===== src/rtl/key_debouncer_pkg.sv =====
// Shared types and helpers for the push-button debouncer.
// Holds the FSM state encoding, the counter-width helper and the simulation debounce default.
package key_debouncer_pkg;

    typedef enum logic [1:0] {
        IDLE         = 2'd0,
        PRESS_WAIT   = 2'd1,
        HELD         = 2'd2,
        RELEASE_WAIT = 2'd3
    } state_e;

    // Short debounce window used by simulation; hardware builds use the top-level default.
    localparam int SIM_DEBOUNCE_CYCLES = 8;

    // Bits needed to hold counts 0 .. n-1, never less than one bit.
    function automatic int cnt_width(input int n);
        return (n <= 2) ? 1 : $clog2(n);
    endfunction

endpackage


===== src/rtl/sync_2ff.sv =====
// Generic two-flop synchronizer for one asynchronous input pin.
// RESET_VALUE should be the pin's inactive level so reset never produces a false edge downstream.
module sync_2ff #(
    parameter logic RESET_VALUE = 1'b0
) (
    input  logic clk,
    input  logic rst_n,
    input  logic d,
    output logic q
);

    logic meta_q;
    logic sync_q;

    // NOTE: sequential state always uses non-blocking assignments so every flop samples pre-edge values.
    always_ff @(posedge clk or negedge rst_n) begin
        if (!rst_n) begin
            meta_q <= RESET_VALUE;
            sync_q <= RESET_VALUE;
        end else begin
            meta_q <= d;
            sync_q <= meta_q;
        end
    end

    assign q = sync_q;

endmodule


===== src/rtl/key_debouncer.sv =====
// Push-button debouncer: synchronizes key, filters bounce, emits a level plus press/release strobes.
// Optional auto-repeat on press is enabled by defining KEY_DEBOUNCER_AUTOREPEAT_EN.
module key_debouncer
    import key_debouncer_pkg::*;
#(
    parameter int DEBOUNCE_CYCLES = 500000,
    parameter int KEY_ACTIVE_LOW  = 1
`ifdef KEY_DEBOUNCER_AUTOREPEAT_EN
    ,
    parameter int REPEAT_DELAY    = 25000000,
    parameter int REPEAT_PERIOD   = 5000000
`endif
) (
    input  logic sys_clk,
    input  logic sys_rst_n,
    input  logic key,
    output logic pressed,
    output logic press,
    // 'release' is a reserved word, so the release strobe carries a suffix.
    output logic release_pulse
);

    localparam int               CNT_W          = cnt_width(DEBOUNCE_CYCLES);
    localparam logic [CNT_W-1:0] CNT_LAST       = CNT_W'(DEBOUNCE_CYCLES - 1);
    localparam logic             KEY_IDLE_LEVEL = (KEY_ACTIVE_LOW != 0);

`ifdef KEY_DEBOUNCER_AUTOREPEAT_EN
    localparam int REP_MAX = (REPEAT_DELAY > REPEAT_PERIOD) ? REPEAT_DELAY : REPEAT_PERIOD;
    localparam int REP_W   = cnt_width(REP_MAX);
    localparam logic [REP_W-1:0] REP_DELAY_LAST  = REP_W'(REPEAT_DELAY - 1);
    localparam logic [REP_W-1:0] REP_PERIOD_LAST = REP_W'(REPEAT_PERIOD - 1);

    logic [REP_W-1:0] rep_cnt_q, rep_cnt_d;
    logic             rep_first_q, rep_first_d;
    logic             rep_hit;
`endif

    logic key_sync;
    logic k;

    sync_2ff #(
        .RESET_VALUE (KEY_IDLE_LEVEL)
    ) u_key_sync (
        .clk   (sys_clk),
        .rst_n (sys_rst_n),
        .d     (key),
        .q     (key_sync)
    );

    assign k = (KEY_ACTIVE_LOW != 0) ? ~key_sync : key_sync;

    state_e           state_q, state_d;
    logic [CNT_W-1:0] cnt_q, cnt_d;
    logic             pressed_q, pressed_d;
    logic             press_q, press_d;
    logic             release_q, release_d;

    // NOTE: every signal assigned here gets a default first, so no path leaves a latch behind.
    always_comb begin
        state_d   = state_q;
        cnt_d     = cnt_q;
        pressed_d = pressed_q;
        press_d   = 1'b0;
        release_d = 1'b0;
`ifdef KEY_DEBOUNCER_AUTOREPEAT_EN
        rep_cnt_d   = rep_cnt_q;
        rep_first_d = rep_first_q;
        rep_hit     = 1'b0;
`endif
        case (state_q)
            IDLE: begin
                if (k) begin
                    state_d = PRESS_WAIT;
                    cnt_d   = '0;
                end
            end
            PRESS_WAIT: begin
                if (!k) begin
                    state_d = IDLE;
                    cnt_d   = '0;
                end else if (cnt_q == CNT_LAST) begin
                    state_d   = HELD;
                    cnt_d     = '0;
                    press_d   = 1'b1;
                    pressed_d = 1'b1;
`ifdef KEY_DEBOUNCER_AUTOREPEAT_EN
                    rep_cnt_d   = '0;
                    rep_first_d = 1'b1;
`endif
                end else begin
                    cnt_d = cnt_q + CNT_W'(1);
                end
            end
            HELD: begin
                if (!k) begin
                    state_d = RELEASE_WAIT;
                    cnt_d   = '0;
                end
`ifdef KEY_DEBOUNCER_AUTOREPEAT_EN
                else begin
                    // First strobe waits the long delay, later ones the shorter period.
                    rep_hit = rep_first_q ? (rep_cnt_q == REP_DELAY_LAST)
                                          : (rep_cnt_q == REP_PERIOD_LAST);
                    if (rep_hit) begin
                        press_d     = 1'b1;
                        rep_cnt_d   = '0;
                        rep_first_d = 1'b0;
                    end else begin
                        rep_cnt_d = rep_cnt_q + REP_W'(1);
                    end
                end
`endif
            end
            RELEASE_WAIT: begin
                if (k) begin
                    state_d = HELD;
                    cnt_d   = '0;
                end else if (cnt_q == CNT_LAST) begin
                    state_d   = IDLE;
                    cnt_d     = '0;
                    release_d = 1'b1;
                    pressed_d = 1'b0;
`ifdef KEY_DEBOUNCER_AUTOREPEAT_EN
                    rep_cnt_d   = '0;
                    rep_first_d = 1'b1;
`endif
                end else begin
                    cnt_d = cnt_q + CNT_W'(1);
                end
            end
            default: begin
                state_d = IDLE;
                cnt_d   = '0;
            end
        endcase
    end

    always_ff @(posedge sys_clk or negedge sys_rst_n) begin
        if (!sys_rst_n) begin
            state_q   <= IDLE;
            cnt_q     <= '0;
            pressed_q <= 1'b0;
            press_q   <= 1'b0;
            release_q <= 1'b0;
`ifdef KEY_DEBOUNCER_AUTOREPEAT_EN
            rep_cnt_q   <= '0;
            rep_first_q <= 1'b1;
`endif
        end else begin
            state_q   <= state_d;
            cnt_q     <= cnt_d;
            pressed_q <= pressed_d;
            press_q   <= press_d;
            release_q <= release_d;
`ifdef KEY_DEBOUNCER_AUTOREPEAT_EN
            rep_cnt_q   <= rep_cnt_d;
            rep_first_q <= rep_first_d;
`endif
        end
    end

    assign pressed       = pressed_q;
    assign press         = press_q;
    assign release_pulse = release_q;

endmodule


===== config.mk =====
export PLATFORM = asap7
export DESIGN_NAME = key_debouncer
export DESIGN_NICKNAME = d
export VERILOG_FILES = /design/src/rtl/key_debouncer_pkg.sv /design/src/rtl/sync_2ff.sv /design/src/rtl/key_debouncer.sv
export SDC_FILE = /design/constraint.sdc
export NUM_CORES = 1
export LEC_CHECK = 0
export ABC_CLOCK_PERIOD_IN_PS = 420
export BUFFER_PORTS_ARGS = -buffer_cell BUFx4_ASAP7_75t_R
export CORE_MARGIN = 1.2
export CORE_UTILIZATION = 30
export CORNER = TC
export CTS_CLUSTER_DIAMETER = 40
export DETAILED_ROUTE_END_ITERATION = 8
export PLACE_DENSITY = 0.57
export SLEW_MARGIN = 40
export SYNTH_ARGS = -nofsm -noshare
export SYNTH_HDL_FRONTEND = slang
export SYNTH_HIERARCHICAL = 1
export SYNTH_MINIMUM_KEEP_SIZE = 0
export SYNTH_SLANG_ARGS = --single-unit

===== constraint.sdc =====
# times in ps, capacitances in fF
create_clock -name sys_clk -period 420 [get_ports sys_clk]
set_input_delay 105 -clock sys_clk [delete_from_list [all_inputs] [get_ports sys_clk]]
set_output_delay 105 -clock sys_clk [all_outputs]
set_load 5 [all_outputs]

Yosys cells after proc, flatten, opt, wreduce, memory -nomap -nowiden
Index checks and enable logic that the tools add are counted.
{"block": "word_totals", "register_bits": 26, "latchBits": 0, "mem_bits_rw": 0, "mem_bits_ro": 0, "inputBits": 3, "mem_count": 0}
{"block": "op_classes", "add_sub_neg": 1, "mul": 0, "div_mod_pow": 0, "magnitude_cmp": 0, "eq_ne": 12, "shift": 0, "mux": 23, "n_bitwise": 0, "n_reduce_logical": 5}
{"cell": "2-to-1 mux 19 bit", "count": 5}
{"cell": "case mux 19 bit (4 select lines)", "count": 1}
{"cell": "adder 19 x 1 -> 19 bit (second input constant)", "count": 1}
{"cell": "equality test 19 bit (second input constant)", "count": 1}
{"cell": "2-to-1 mux 2 bit", "count": 6}
{"cell": "2-to-1 mux 1 bit", "count": 9}
{"cell": "inequality test 2 bit (second input constant)", "count": 4}
{"cell": "case mux 2 bit (4 select lines)", "count": 1}
{"cell": "AND reduction 5 bit", "count": 1}
{"cell": "equality test 2 bit (second input constant)", "count": 2}
{"cell": "inequality test 2 x 1 -> 1 bit (second input constant)", "count": 2}
{"cell": "AND reduction 4 bit", "count": 1}
{"cell": "inequality test 3 x 2 -> 1 bit (second input constant)", "count": 1}
{"cell": "inequality test 3 bit (second input constant)", "count": 1}
{"cell": "equality test 2 x 1 -> 1 bit (second input constant)", "count": 1}
{"cell": "logical NOT 2 bit", "count": 1}
{"cell": "case mux 1 bit (2 select lines)", "count": 1}
{"cell": "AND reduction 2 bit", "count": 1}
{"cell": "nonzero test 2 bit", "count": 1}

Depth between registers and ports, before layout
Gate-level depths: netlist of the first run.
{"block": "depth", "ltp_word": 4, "ltp_mapped": 7, "ltp_nobuf": 6}

Hierarchy
The synthesis of the first run kept the hierarchy.
{"module": "key_debouncer", "instances": 1, "cells_per_inst": 142, "area_each_um2": 20.106}
{"module": "sync_2ff", "instances": 1, "cells_per_inst": 5, "area_each_um2": 0.948}

Least setup slack after synthesis of the first run
No wires, ideal clock.
{"block": "synth_timing", "path_type": "flip-flop to flip-flop", "from": "reg cnt_q[0]", "to": "reg cnt_q[13]", "setup_time_ps": 8.5, "arrival_ps": 332.6, "t_required_ps": 411.5, "slack_ps": 78.8, "path_stages_with_launch": 8, "n_path_buf": 2, "path_cell_list": "DFFASRHQNx1 > OR4x1 > BUFx6f > OR5x1 > OR4x2 > AO21x1 > BUFx6f > OA211x2"}
{"block": "synth_via", "elab_chain_len": 4, "elab_cells_between_ends": 6}
{"element": "start: declaration", "line": "key_debouncer.sv:53", "text": "logic [CNT_W-1:0] cnt_q, cnt_d;"}
{"element": "start signal: assignment", "line": "key_debouncer.sv:151", "text": "cnt_q <= cnt_d;"}
{"element": "adder 19 x 1 -> 19 bit / equality test 19 bit (equally long branches)"}
{"element": "2-to-1 mux 19 bit (*)", "line": "key_debouncer.sv:81, key_debouncer.sv:118"}
{"element": "2-to-1 mux 19 bit (on tied branches)", "line": "key_debouncer.sv:115, key_debouncer.sv:78"}
{"element": "case mux 19 bit (4 select lines) (*)", "line": "key_debouncer.sv:70", "text": "case (state_q)"}
Mark *: on every way between the ends. The rest lies on a longest branch, timed or not.
A chain may end at the register's enable or synchronous reset.

Worst setup path after layout of the first run
Ends and elaborated chain as after synthesis.

==> metrics.yaml, run 1 <==
cts:
  cts_resized: 0
  htree_num_levels: 1
  clk_latency_ps: 51
  cts_hold_buffers: 0
  post-cts-setup-buffers: 0
  cts_sinks: 26
  cts_root_buffer: "BUFx2"
  path_clk_slew_ps: 42
  cts_buffer_depth: 2
  cts-buffers-inserted: 3
  cts_tree: "built"
power:
  irDropWorstVdd_mv: 1.755
  power.total_mw: 0.1661
  cellPowerDensity_nw_per_um2: 6825
  p_leak_nw: 15.71
placed_design:
  io_buffers: 5
  gp_congestion: 0.5211
  placed_cell_area_um2: 23.94
  placedCellCount: 232
  dp_hpwl_um: 261.4
  place_ws_ps: 74.46
timing:
  maxSlewHeadroom: 0.6447
  period_minus_slack_ps: 349.3
  rsz0062_at_grt: "false"
  timing.setup.tns_ps: 0
  drv_slew: 0
  worst_slack_ps: 70.71
  setup_viol_count_final: 0
  finClkSkew_ps: 5.487
  finalHoldViolCount: 0
  whs_ps: 49.01
  period_share: 0.8316
  tightest_slew_ps: 113.7
  fmax_mhz: 2863
synth:
  synth_top_area_cell: "DFFASRHQNx1"
  ys_warn_count: 33
  netlist_instances: 147
  synth_top_area_frac: 0.4681
  ys_seq_area_frac: 0.4681
  ys_ff_latch: 26
  synthDistinctLibCells: 28
  synth_area_um2: 21.05
  syn_area_per_cell_um2: 0.1432
  synthTopCellsByArea: "DFFASRHQNx1 (47%), OAI21x1 (5.0%), AND3x1 (4.6%), OR4x1 (4.4%), INVx1 (4.2%)"
layout:
  seq_area_um2: 9.856
  syn2layout_area_growth_pct: 15.58
  layout_common_cells: "DFFASRHQNx1 (26), TIEHIx1 (26), INVx1 (20)"
  antennaDiodeCount: 0
  multi_input_area_um2: 9.579
  finalNonFillerCells: 236
  drive_gt1_frac: 0.1875
  fill_cells: 344
  fin_util: 0.3613
  final_area_um2: 24.33
  nets: 180
drt:
  drt_iter0_drc: 24
  routedLengthm2_um: 157
  route.detailed.drc: 0
  via_count: 1374
  antenna_left: 0
  wl_m4_um: 20
  drt_wl_total_um: 349
  wl_m3_um: 166
  firstDrtPassIters: 3
  avgViaCountPerCell: 5.822
  wl_per_cell_um: 1.479
floorplan:
  die_w_um: 10.78
  std_cell_rows: 30
  floorplan.initialDensity: 0.3126
  die_h_um: 10.78
  core_um2: 67.36
  die_area_um2: 116.1
  io-pin-count: 6
grt:
  gr-total-overflow: 0
  grt_max_degree: 27
  gr-usage-all-layers: 0.03989
  first_global_vias: 1259
  grt_pass1_wl_um: 589
setup_path:
  critPathArrivalTime_ps: 401
  cp.required_ps: 472
  r2r_slack_ps: 71
  critPathCaptureType: "flip-flop"
  crit_type: "flip-flop to flip-flop"
  cp_max_fo: 10
  cp-start-kind: "flip-flop"
status:
  status: "complete, no violations"
worst_hold_path:
  hold_path_class: "flip-flop to flip-flop"
run:
  cap_viol_max_count: 0
==> routing by layer <==
| metal | GRT usage | vias up | part of all wire |
|---|---|---|---|
| M5 | 0.008453 | 0 | 0.011 |
| M6 | 0 | 0 | 0 |
| M2 | 0.09666 | 781 | 0.45 |
| M7 | 0 | - | 0 |
| M1 | - | 539 | - |
| M3 | 0.07522 | 48 | 0.48 |
| M4 | 0.01417 | 6 | 0.057 |
==> registers in the layout, indices dropped and copies added (netlist names) <==
signal / cells
cnt_q: 19
press: 1
u_key_sync/meta_q: 1
pressed: 1
u_key_sync/q: 1
state_q: 2
release_pulse: 1
==> final cells by class <==
cell class                 instances  area share
timing repair buffer               6     0.02457
tap                               60     0.07190
multi-input combinational         92      0.3936
clock buffer                       4     0.01618
inverter                          22     0.04194
sequential                        26      0.4050
tie                               26     0.04673
==> synth_stat cells <==
| cell | count |
|---|---|
| OR3x1 | 10 |
| BUFx2 | 3 |
| BUFx6f | 2 |
| AO221x1 | 1 |
| NAND2x1 | 7 |
| AND5x1 | 1 |
| OR5x1 | 4 |
| AO211x2 | 1 |
| AO21x1 | 9 |
| INVx3 | 2 |
| INVx1 | 20 |
| OA211x2 | 1 |
| AO32x1 | 2 |
| XNOR2x2 | 4 |
| NOR2x1 | 5 |
| OR2x2 | 4 |
| OAI21x1 | 9 |
| AND2x2 | 7 |
| XOR2x2 | 1 |
| OA21x2 | 1 |
| AO22x1 | 2 |
| AND3x1 | 11 |
| AOI22x1 | 1 |
| TIEHIx1 | 2 |
| DFFASRHQNx1 | 26 |
| OR4x2 | 1 |
| OR4x1 | 9 |
| AO31x2 | 1 |
==> worst paths after layout <==
check                             startpoint           endpoint  cells after the start
max                                 cnt_q[0]          cnt_q[13]                      5
min                        u_key_sync/meta_q       u_key_sync/q                      1
max reg2reg                         cnt_q[0]          cnt_q[13]                      5
min reg2reg                u_key_sync/meta_q       u_key_sync/q                      1
max in group asynchronous          sys_rst_n  u_key_sync/meta_q                      1
min in group asynchronous          sys_rst_n          cnt_q[13]                      1
==> critical path: stages (launching register included) <==
cell         delay (ps)
DFFASRHQNx1          88
OR4x1                48
OR5x1                56
OR4x2                56
AO21x1               48
OA211x2              54
==> kinds of logic (layout without fill, tap and decap cells) <==
logic type	count (synthesis)	after routing	synth area share
xor gates and xnor gates	5	5	0.03809
other	2	26	0.004155
buffers and inverters	27	32	0.07271
DFF	26	26	0.4681
and+or+nand+nor	59	59	0.2597
AOI/OAI and AO/OA	28	28	0.1572
==> power breakdown <==
group / switching, mW / total [mW] / internal (mW)
combinational: 0.0396 / 0.0636 / 0.0240
sequential: 0.0122 / 0.0659 / 0.0536
clock: 0.0212 / 0.0366 / 0.0154
total: 0.0731 / 0.166 / 0.0930
Power figures use the tool's default switching activity.
==> run 2, diff against run 1 <==
--- a/config.mk
+++ b/config.mk
@@ -5,7 +5,7 @@
 export SDC_FILE = /design/constraint.sdc
 export NUM_CORES = 1
 export LEC_CHECK = 0
-export ABC_CLOCK_PERIOD_IN_PS = 420
+export ABC_CLOCK_PERIOD_IN_PS = 330
 export BUFFER_PORTS_ARGS = -buffer_cell BUFx4_ASAP7_75t_R
 export CORE_MARGIN = 1.2
 export CORE_UTILIZATION = 30
==> constraint.sdc (replaced) <==
# times in ps, capacitances in fF
create_clock -name sys_clk -period 330 [get_ports sys_clk]
set_input_delay 82.5 -clock sys_clk [delete_from_list [all_inputs] [get_ports sys_clk]]
set_output_delay 82.5 -clock sys_clk [all_outputs]
set_load 5 [all_outputs]
==> run 2 against run 1 <==
  * Final area rose by 1.8%
  * Fmax grew 8.8%
  * Hold slack got worse by 16 ps
  * Highest routed layer unchanged
  * Largest power group is now combinational cells
  * Count of clock-buffer cells in the layout unchanged
  * Critical path depth stayed put
==> metrics.yaml, run 2 (synthesis gave the netlist of run 1 again) <==
worst_hold_path:
  min-delay-start: "key"
  hold_path_class: "input pin to flip-flop"
  worst_hold_path.endpoint: "u_key_sync/meta_q"
  hold_path_depth: 1
cts:
  post-cts-setup-buffers: 0
  cts_tree: "built"
  cts_resized: 0
  path_clk_slew_ps: 42
  htree_num_levels: 1
  cts_hold_buffers: 0
  clk_latency_ps: 51
  cts_sinks: 26
  cts-buffers-inserted: 3
  cts_buffer_depth: 2
  cts_root_buffer: "BUFx2"
timing:
  setup_viol_count_final: 0
  tightest_slew_ps: 90.18
  finalHoldViolCount: 0
  finClkSkew_ps: 5.551
  worst_slack_ps: 8.829
  maxSlewHeadroom: 0.7182
  drv_slew: 0
  period_minus_slack_ps: 321.2
  rsz0062_at_grt: "false"
  fmax_mhz: 3114
  period_share: 0.9732
setup_path:
  critPathLaunch: "cnt_q[2]"
  crit_cells: 5
  cpMaxStageDelayCell: "DFFASRHQNx1"
  crit_path_max_incr_delay_ps: 77
  crit_type: "flip-flop to flip-flop"
  critPathArrivalTime_ps: 371
  reg2reg_to: "cnt_q[13]"
  worstRegToRegCells: 5
  path_cells: "OR4x1 -> OR5x1 -> OR4x2 -> AO21x1 -> OA211x2"
  cp_top_family: "simple AND/OR/NAND/NOR gates"
  cp_num_buf_inv: 0
  critPathCaptureType: "flip-flop"
  cp_max_fo: 10
  cp-start-kind: "flip-flop"
  cp.required_ps: 380
  r2r_start: "cnt_q[2]"
  r2r_slack_ps: 9
drt:
  wl_m4_um: 16
  via_count: 1383
  drt_wl_total_um: 351
  drt_iter0_drc: 54
  routedLengthm2_um: 162
  route.detailed.drc: 0
  avgViaCountPerCell: 5.739
  wl_m3_um: 167
  wl_per_cell_um: 1.456
  antenna_left: 0
  top_layer: "M5"
  firstDrtPassIters: 3
power:
  cellPowerDensity_nw_per_um2: 8793
  power.total_mw: 0.2178
  p_leak_nw: 16.57
  irDropWorstVdd_mv: 1.951
layout:
  layout_common_cells: "DFFASRHQNx1 (26), TIEHIx1 (26), INVx1 (20)"
  multi_input_area_um2: 9.579
  finalNonFillerCells: 241
  largest_register_ffs: 19
  antennaDiodeCount: 0
  syn2layout_area_growth_pct: 17.66
  regMostFlops: "cnt_q"
  seq_area_um2: 9.856
  top_regs: "cnt_q x19, state_q x2"
  drive_gt1_frac: 0.2099
  nets: 185
  fill_cells: 356
placed_design:
  gp_congestion: 0.5255
  io_buffers: 5
  place_ws_ps: 13.21
  dp_hpwl_um: 266.5
  placedCellCount: 237
run:
  cap_viol_max_count: 0
status:
  status: "complete, no violations"
grt:
  gr-usage-all-layers: 0.03964
  gr-total-overflow: 0
  first_global_vias: 1243
  grt_max_degree: 27
  grt_pass1_wl_um: 583
floorplan:
  die_h_um: 10.78
  io-pin-count: 6
  floorplan.initialDensity: 0.3126
  core_um2: 67.36
  die_w_um: 10.78
  std_cell_rows: 30
  die_area_um2: 116.1
run 2: report_power, final:
part	total, mW	internal (mW)	switching, mW
sequential	0.0799	0.0682	0.0117
clock	0.0470	0.0196	0.0274
combinational	0.0909	0.0358	0.0551
total	0.218	0.124	0.0942
run 2: area by class of cell:
type                    count  area share
well taps                  60     0.07063
multi-input cells          92      0.3867
tie cells                  26     0.04591
repair buffers             11     0.04179
inverters                  22     0.04120
clock buffers               4     0.01589
flip-flops and latches     26      0.3979
run 2: worst reg2reg max path, stage delays in order (launching register included):
cell	delay, ps
DFFASRHQNx1	77
OR4x1	47
OR5x1	55
OR4x2	45
AO21x1	43
OA211x2	54
run 2: worst max-delay path by stage:
stage / end / slack (ps)
2_1_floorplan: cnt_q[13] / -11
3_3_place_gp: cnt_q[13] / 17
3_5_place_dp: cnt_q[13] / 13
4_1_cts: cnt_q[13] / 10
5_1_grt: cnt_q[13] / 2
6_report: cnt_q[13] / 9
run 2: per-layer routing:
layer	up-vias	GRT usage
M1	549	-
M2	793	0.09833
M3	36	0.07358
M4	5	0.009922
M5	0	0.01176
M6	0	0
M7	-	0
run 2: stage by stage:
| step | TNS [ps] | utilization | hold slack, ps | area [µm²] |
|---|---|---|---|---|
| after detailed placement | 0 | 0.3619 | 52.50 | 24.38 |
| after global placement | 0 | 0.3619 | 51.64 | 24.38 |
| final | 0 | 0.3677 | 32.54 | 24.77 |
| after CTS | 0 | 0.3677 | 31.31 | 24.77 |
| after floorplan | -11.16 | - | 51.39 | 22.10 |
| after global routing | 0 | 0.3677 | 28.12 | 24.77 |
==> run 3, diff against run 2 <==
--- a/config.mk
+++ b/config.mk
@@ -6,13 +6,13 @@
 export NUM_CORES = 1
 export LEC_CHECK = 0
 export ABC_CLOCK_PERIOD_IN_PS = 330
-export BUFFER_PORTS_ARGS = -buffer_cell BUFx4_ASAP7_75t_R
 export CORE_MARGIN = 1.2
 export CORE_UTILIZATION = 30
 export CORNER = TC
 export CTS_CLUSTER_DIAMETER = 40
 export DETAILED_ROUTE_END_ITERATION = 8
-export PLACE_DENSITY = 0.57
+export DONT_BUFFER_PORTS = 1
+export PLACE_DENSITY = 0.56
 export SLEW_MARGIN = 40
 export SYNTH_ARGS = -nofsm -noshare
 export SYNTH_HDL_FRONTEND = slang
==> run 3 against run 2 <==
  * First-iteration DRC count decreased by 43%
  * Utilization decreased by 0.54 points
  * Power increased by 2.1%
  * Clock power increased by 1%
  * Die area unchanged
  * Register-to-register slack improved by 7 ps
  * Hold slack got worse by 28 ps
  * Critical endpoint is now cnt_q[12]
  * Largest power group unchanged
==> metrics.yaml, run 3 (synthesis gave the netlist of run 1 again) <==
setup_path:
  cp.required_ps: 383
  cp-start-kind: "flip-flop"
  critPathCaptureType: "flip-flop"
  cp_top_family: "simple AND/OR/NAND/NOR gates"
  crit_type: "flip-flop to flip-flop"
  crit_path_max_incr_delay_ps: 77
  cp_num_buf_inv: 1
  cp_max_fo: 9
  cpMaxStageDelayCell: "DFFASRHQNx1"
  path_cells: "OR4x1 -> OR5x1 -> OR4x2 -> AO21x1 -> BUFx3 -> AND2x2"
  critPathArrivalTime_ps: 367
cts:
  cts_buffer_depth: 2
  path_clk_slew_ps: 45
  clk_latency_ps: 51
  post-cts-setup-buffers: 0
  htree_num_levels: 1
  cts-buffers-inserted: 3
  cts_sinks: 26
  cts_tree: "built"
  cts_root_buffer: "BUFx2"
placed_design:
  placedCellCount: 232
  io_buffers: 0
  place_ws_ps: 22.65
  dp_hpwl_um: 271.5
  gp_congestion: 0.5311
grt:
  grt_pass1_wl_um: 589
  grt_max_degree: 26
  gr-usage-all-layers: 0.03992
  first_global_vias: 1229
  gr-total-overflow: 0
layout:
  top_regs: "cnt_q x19, state_q x2"
  regMostFlops: "cnt_q"
  largest_register_ffs: 19
  syn2layout_area_growth_pct: 15.93
  nets: 182
  finalNonFillerCells: 238
  drive_gt1_frac: 0.1966
  antennaDiodeCount: 0
  layout_common_cells: "DFFASRHQNx1 (26), TIEHIx1 (26), INVx1 (20)"
timing:
  whs_ps: 4.374
  finalHoldViolCount: 0
  setup_viol_count_final: 0
  period_minus_slack_ps: 314.1
  rsz0062_at_grt: "false"
  period_share: 0.9519
  drv_slew: 0
  fmax_mhz: 3183
  timing.setup.tns_ps: 0
  worst_slack_ps: 15.86
  tightest_slew_ps: 111.0
  maxSlewHeadroom: 0.6530
  finClkSkew_ps: 5.580
power:
  irDropWorstVdd_mv: 2.689
  power_frac_seq: 0.357
  switchingPower_mw: 0.09557
  cellPowerDensity_nw_per_um2: 9111
  p_leak_nw: 15.67
  clock_power_share: 0.214
  p_int_mw: 0.1268
  combinationalPowerShare: 0.429
  p_sw_frac: 0.4298
drt:
  drt_wl_total_um: 364
  drt_iter0_drc: 31
  firstDrtPassIters: 2
  avgViaCountPerCell: 5.908
  antenna_left: 0
  wl_per_cell_um: 1.529
  route.detailed.drc: 0
  via_count: 1406
floorplan:
  core_um2: 67.36
  die_area_um2: 116.1
  die_h_um: 10.78
  floorplan.initialDensity: 0.3126
  io-pin-count: 6
  die_w_um: 10.78
  std_cell_rows: 30
status:
  status: "complete, no violations"
worst_hold_path:
  hold_path_class: "input pin to flip-flop"
run:
  cap_viol_max_count: 0
## run 3: cell types whose count changed in the layout (fill, tap and decap cells not counted)
cell / change
BUFx4: -5
BUFx2: +2
## run 3: power by group through the flow
stage / combinational, mW / sequential, mW / clock [mW]
finish: 0.0954 / 0.0794 / 0.0476
global route: 0.101 / 0.0805 / 0.0512
CTS: 0.0951 / 0.0796 / 0.0487
detailed placement: 0.0928 / 0.0819 / 0
global placement: 0.0940 / 0.0820 / 0
floorplan: 0.0846 / 0.0792 / 0
## run 3: final cells by class
cell class	instances	area, µm²
Tap cell	60	1.750
Fill cell	323	42.95
Clock buffer	4	0.3937
Inverter	22	1.021
Tie cell	26	1.137
Timing Repair Buffer	8	0.6707
Multi-Input combinational cell	92	9.579
Sequential cell	26	9.856
## run 3: repair_timing
item,CTS,global route
gates resized for setup,0,0
hold buffers,1,1
hold endpoints to repair,25,1
## run 3: worst paths after layout
path	startpoint	slack [ps]	end	depth (start not counted)
setup / recovery	cnt_q[2]	16	cnt_q[12]	6
hold / removal	key	4	u_key_sync/meta_q	0
setup reg to reg	cnt_q[2]	16	cnt_q[12]	6
hold reg to reg	u_key_sync/meta_q	49	u_key_sync/q	1
min in group asynchronous	sys_rst_n	11	cnt_q[10]	1
max in group asynchronous	sys_rst_n	233	u_key_sync/meta_q	1
## run 3: per-layer routing
layer	global-route usage	wire length [µm]	up-vias
M1	-	-	543
M2	0.09338	155	801
M3	0.07960	178	56
M4	0.005670	20	6
M5	0.01507	9	0
M6	0	0	0
M7	0	0	-
## run 3: through the flow
| stage | power (mW) | util | cell area [µm²] |
|---|---|---|---|
| final | 0.2224 | 0.3623 | 24.41 |
| after global routing | 0.2325 | 0.3623 | 24.41 |
| after CTS | 0.2233 | 0.3613 | 24.33 |
| after detailed placement | 0.1747 | 0.3543 | 23.87 |
| after global placement | 0.1759 | 0.3543 | 23.87 |
| after floorplan | 0.1638 | - | 22.10 |
